$ cat config.mk
export PLATFORM = asap7
export DESIGN_NAME = full_adder_pipe_flat
export DESIGN_NICKNAME = d
export VERILOG_FILES = /design/src/rtl/full_adder_pipe_if.sv /design/src/rtl/full_adder_pipe.sv /design/src/flat_wrapper.sv
export SDC_FILE = /design/constraint.sdc
export NUM_CORES = 1
export LEC_CHECK = 0
export ABC_AREA = 1
export BUFFER_PORTS_ARGS = -buffer_cell BUFx3_ASAP7_75t_R
export CAP_MARGIN = 10
export CELL_PAD_IN_SITES_DETAIL_PLACEMENT = 2
export CELL_PAD_IN_SITES_GLOBAL_PLACEMENT = 2
export CORE_AREA = 2 2 6.1 6.3
export CORNER = BC
export DETAILED_ROUTE_END_ITERATION = 8
export DIE_AREA = 0 0 8.1 8.3
export GPL_TIMING_DRIVEN = 1
export PLACE_DENSITY = 0.51
export SLEW_MARGIN = 40
export SYNTH_ARGS = -nofsm -noshare
export SYNTH_HDL_FRONTEND = slang
export SYNTH_SLANG_ARGS = --single-unit
$ cat constraint.sdc
# times in ps, capacitances in fF
create_clock -name clk -period 85 [get_ports clk]
set_clock_uncertainty 5 [all_clocks]
set_input_delay 8.5 -clock clk [delete_from_list [all_inputs] [get_ports clk]]
set_output_delay 8.5 -clock clk [all_outputs]
set_load 1 [all_outputs]
$ cat src/rtl/full_adder_pipe_if.sv
// full_adder_pipe_if
//   Operand/result bundle for full_adder_pipe.
//   master : drives in_valid, A, B, C_in; receives R, C_out, out_valid
//   slave  : the adder side (receives operands, drives results)
interface full_adder_pipe_if #(
  parameter int WIDTH = 1
);
  logic             in_valid;
  logic [WIDTH-1:0] A;
  logic [WIDTH-1:0] B;
  logic             C_in;
  logic [WIDTH-1:0] R;
  logic             C_out;
  logic             out_valid;

  modport master (
    output in_valid, A, B, C_in,
    input  R, C_out, out_valid
  );

  modport slave (
    input  in_valid, A, B, C_in,
    output R, C_out, out_valid
  );
endinterface

$ cat src/rtl/full_adder_pipe.sv
// full_adder_pipe
//   Ripple-carry adder of WIDTH full-adder cells: {C_out, R} = A + B + C_in.
//   REG_OUT=1 registers R/C_out/out_valid (1-cycle latency, results held
//   while in_valid is low); REG_OUT=0 is purely combinational.
// Ports:
//   clk   : rising-edge clock (unused when REG_OUT=0)
//   rst_n : synchronous active-low reset (gates out_valid when REG_OUT=0)
//   bus   : full_adder_pipe_if slave (in_valid, A, B, C_in -> R, C_out, out_valid)
module full_adder_pipe #(
  parameter int WIDTH   = 1,
  parameter bit REG_OUT = 1'b1
) (
  input  logic              clk,
  input  logic              rst_n,
  full_adder_pipe_if.slave  bus
);

  logic [WIDTH:0]   carry;
  logic [WIDTH-1:0] sum;

  // Bit-cell chain; carry[i] is the carry into cell i, carry[WIDTH] is C_out.
  always_comb begin
    carry    = '0;
    sum      = '0;
    carry[0] = bus.C_in;
    for (int i = 0; i < WIDTH; i++) begin
      sum[i]     = bus.A[i] ^ bus.B[i] ^ carry[i];
      carry[i+1] = (bus.A[i] & bus.B[i]) | (carry[i] & (bus.A[i] ^ bus.B[i]));
    end
  end

  if (REG_OUT) begin : g_reg
    logic [WIDTH-1:0] r_q, r_d;
    logic             c_q, c_d;
    logic             v_q, v_d;

    // Result registers hold when no operand arrives; valid is a one-cycle pulse.
    always_comb begin
      r_d = r_q;
      c_d = c_q;
      v_d = 1'b0;
      if (bus.in_valid) begin
        r_d = sum;
        c_d = carry[WIDTH];
        v_d = 1'b1;
      end
    end

    always_ff @(posedge clk) begin
      if (!rst_n) begin
        r_q <= '0;
        c_q <= 1'b0;
        v_q <= 1'b0;
      end else begin
        r_q <= r_d;
        c_q <= c_d;
        v_q <= v_d;
      end
    end

    assign bus.R         = r_q;
    assign bus.C_out     = c_q;
    assign bus.out_valid = v_q;
  end else begin : g_comb
    assign bus.R         = sum;
    assign bus.C_out     = carry[WIDTH];
    assign bus.out_valid = bus.in_valid & rst_n;
  end

endmodule

$ cat src/flat_wrapper.sv
// flat-port wrapper written by rule: the top's interface ports become plain ports
module full_adder_pipe_flat 
#(
  parameter int WIDTH   = 1,
  parameter bit REG_OUT = 1'b1
)
  (clk, rst_n, bus_in_valid, bus_A, bus_B, bus_C_in, bus_R, bus_C_out, bus_out_valid);
  full_adder_pipe_if #(.WIDTH(WIDTH)) bus_i ();
  input  logic clk;
  input  logic rst_n;
  input wire logic [$bits(bus_i.in_valid)-1:0] bus_in_valid;
  input wire logic [$bits(bus_i.A)-1:0] bus_A;
  input wire logic [$bits(bus_i.B)-1:0] bus_B;
  input wire logic [$bits(bus_i.C_in)-1:0] bus_C_in;
  output wire logic [$bits(bus_i.R)-1:0] bus_R;
  output wire logic [$bits(bus_i.C_out)-1:0] bus_C_out;
  output wire logic [$bits(bus_i.out_valid)-1:0] bus_out_valid;
  assign bus_i.in_valid = bus_in_valid;
  assign bus_i.A = bus_A;
  assign bus_i.B = bus_B;
  assign bus_i.C_in = bus_C_in;
  assign bus_R = bus_i.R;
  assign bus_C_out = bus_i.C_out;
  assign bus_out_valid = bus_i.out_valid;
  full_adder_pipe #(.WIDTH(WIDTH), .REG_OUT(REG_OUT)) u_core (.clk(clk), .rst_n(rst_n), .bus(bus_i));
endmodule
==> flow_metrics.tcl <==
set metrics [dict create \
    r2r_start "u_core.bus.C_out$_SDFFE_PN0P_" \
    grt_usage_pct 1.23 \
    totalWireLength_um 53 \
    hold_slack_ps 3.02 \
    min_path_cells 4 \
    finalWeightedCongestion 0.480 \
    via_per_inst 2.97 \
    root_buffer "BUFx2" \
    violations "setup timing" \
    leakagePower_nw 2.24 \
    p_per_area_nw_per_um2 45400 \
    r2r_end "u_core.bus.C_out$_SDFFE_PN0P_" \
    ys_seq_area_share_pct 42.6 \
    slew-limit-headroom_pct 92.1 \
    finalHoldViolCount 0 \
    cp-start-kind "register" \
    grt_remaining_overflow 0 \
    postCtsResizedCells 0 \
    drt_pass1_iterations 1 \
    maxCapViolCount 0 \
    core_um2 16.2 \
    r2r_slack_ps -5 \
    cts_tree "built" \
    end_kind "output pin" \
    reg2regPathDepth 4 \
    fmax_mhz 10200 \
    cts_buffer_depth 2 \
    holdPathEnd "u_core.bus.R$_SDFFE_PN0P_" \
    ys_seq_elements 3 \
    grt_max_degree 6 \
    grt_pass1_vias 207 \
    num_antenna_cells 0 \
    drive_above_1_share_pct 76.7 \
    final_common_cell "BUFx3" \
    htree_levels 1 \
    finalWorstSetupSlack_ps -13.1 \
    crit_path_max_fanout 2 \
    setup_viol 5 \
    initial_core_util_pct 12.7 \
    fp.dieW_um 8.10 \
    die_area_um2 67.2 \
    wl_per_cell_um 0.883 \
    final_cell_mix "10 x BUFx3, 6 x BUFx2, 3 x AND2x2, 3 x DFFHQNx1" \
    finalSetupTns_ps -43.8 \
    final_antenna_net_count 0 \
    outcome "finished with violations" \
    rsz0062_at_grt "true" \
    syn_nets 21 \
    syn_area_um2 2.06 \
    period_minus_slack_ps 98.1 \
    ios 9 \
    yosysUniqueCellTypes 7 \
    dpl.hpwl_um 45.5 \
    required_ps 72 \
    clk_latency_ps 25 \
    num_vias 178 \
    worstHoldPathType "input pin to register" \
    syn_inst 14 \
    die_y_um 8.30 \
    crit_arrival_ps 85 \
    drv_slew 0 \
    cts-buffers-inserted 3 \
    critPathKind "register to output pin" \
    tightestPinTransition_ps 25.3 \
    grt_pass1_wl_um 91 \
    nets 38 \
    fillers 94 \
    drt_iter0_markers 0 \
    min_from "rst_n" \
    syn_area_per_cell_um2 0.147 \
    syn2layout_area_growth_pct 106 \
    clk_pin_slew_worst_paths_ps 7 \
    drc 0 \
    rows 15 \
    io_buffers 8 \
    ys_warn_count 1 \
    cts.sinks 3 \
    peakVddDrop_mv 7.16 \
    period_share_pct 115 \
]
==> flip-flops by register name, indices dropped and copies added (netlist names) <==
name / flops
u_core.bus.R: 1
u_core.bus.C_out: 1
u_core.bus.out_valid: 1
==> report_power, final <==
part | leakage, nW | internal, mW | switching (mW)
clock | 0.174 | 0.0614 | 0.0287
sequential | 0.480 | 0.0578 | 0.00244
combinational | 1.58 | 0.0249 | 0.0175
==> how the worst max path moves through the flow <==
stage                                             start                       endpoint  slack (ps)  depth (start not counted)
after floorplan           u_core.bus.C_out$_SDFFE_PN0P_  u_core.bus.C_out$_SDFFE_PN0P_           3                          3
after global placement                            bus_B      u_core.bus.R$_SDFFE_PN0P_          -9                          4
after detailed placement                       bus_C_in      u_core.bus.R$_SDFFE_PN0P_         -12                          4
after CTS                 u_core.bus.C_out$_SDFFE_PN0P_                      bus_C_out         -14                          2
after global routing      u_core.bus.C_out$_SDFFE_PN0P_                      bus_C_out         -16                          2
final                     u_core.bus.C_out$_SDFFE_PN0P_                      bus_C_out         -13                          2
==> through the flow <==
step                power, mW  utilization [%]  setup WS (ps)  std cells  area, um^2
finish                  0.193             26.2          -13.1         60        4.24
global route            0.201             26.2          -16.2         60        4.24
CTS                     0.195             26.2          -14.2         60        4.24
detailed placement     0.0977             22.4          -11.7         52        3.63
global placement       0.0972             22.4          -8.59         52        3.63
floorplan              0.0795                -           3.11         14        2.06
==> layout make-up <==
cell class | count | area (um^2) | share of cell area (%)
clock buffers | 4 | 0.292 | 6.87
inverters | 3 | 0.190 | 4.47
multi-input cells | 8 | 0.991 | 23.4
flip-flops and latches | 3 | 0.875 | 20.6
well taps | 30 | 0.875 | 20.6
repair buffers | 12 | 1.02 | 24.1
==> routing by layer <==
metal / track usage, % / wire [um] / part of all wire, %
M5: 1.80 / 11 / 21
M3: 1.67 / 17 / 32
M7: 0 / 0 / 0
M2: 1.86 / 18 / 34
M4: 1.02 / 7 / 13
M6: 0 / 0 / 0
==> critical path, cell delays in order (launching register included) <==
cell and delay, ps:
DFFHQNx1 40, INVx3 6, BUFx3 13
==> Yosys cell counts <==
cell type	instances	area share, %
INVx1	1	2.1
FAx1	1	9.9
DFFHQNx1	3	43
OAI21x1	2	11
INVx3	2	7.1
AND2x2	3	13
NOR2x2	2	14
==> cell families after synthesis <==
family	synth area share (%)
buffers and inverters	9.22
DFF	42.6
adders and majority gates	9.93
AOI/OAI and AO/OA	11.3
and+or+nand+nor	27.0
==> timing repair <==
action / 4_1_cts / 5_1_grt
setup buffers: 2 / 0
pin swaps: 2 / 2
hold buffers: 2 / 0
endpoints found under the hold margin: 3 / 0
endpoints found under the setup margin: 3 / 5
gates cloned: 0 / 0
Power figures use the tool's default switching activity.
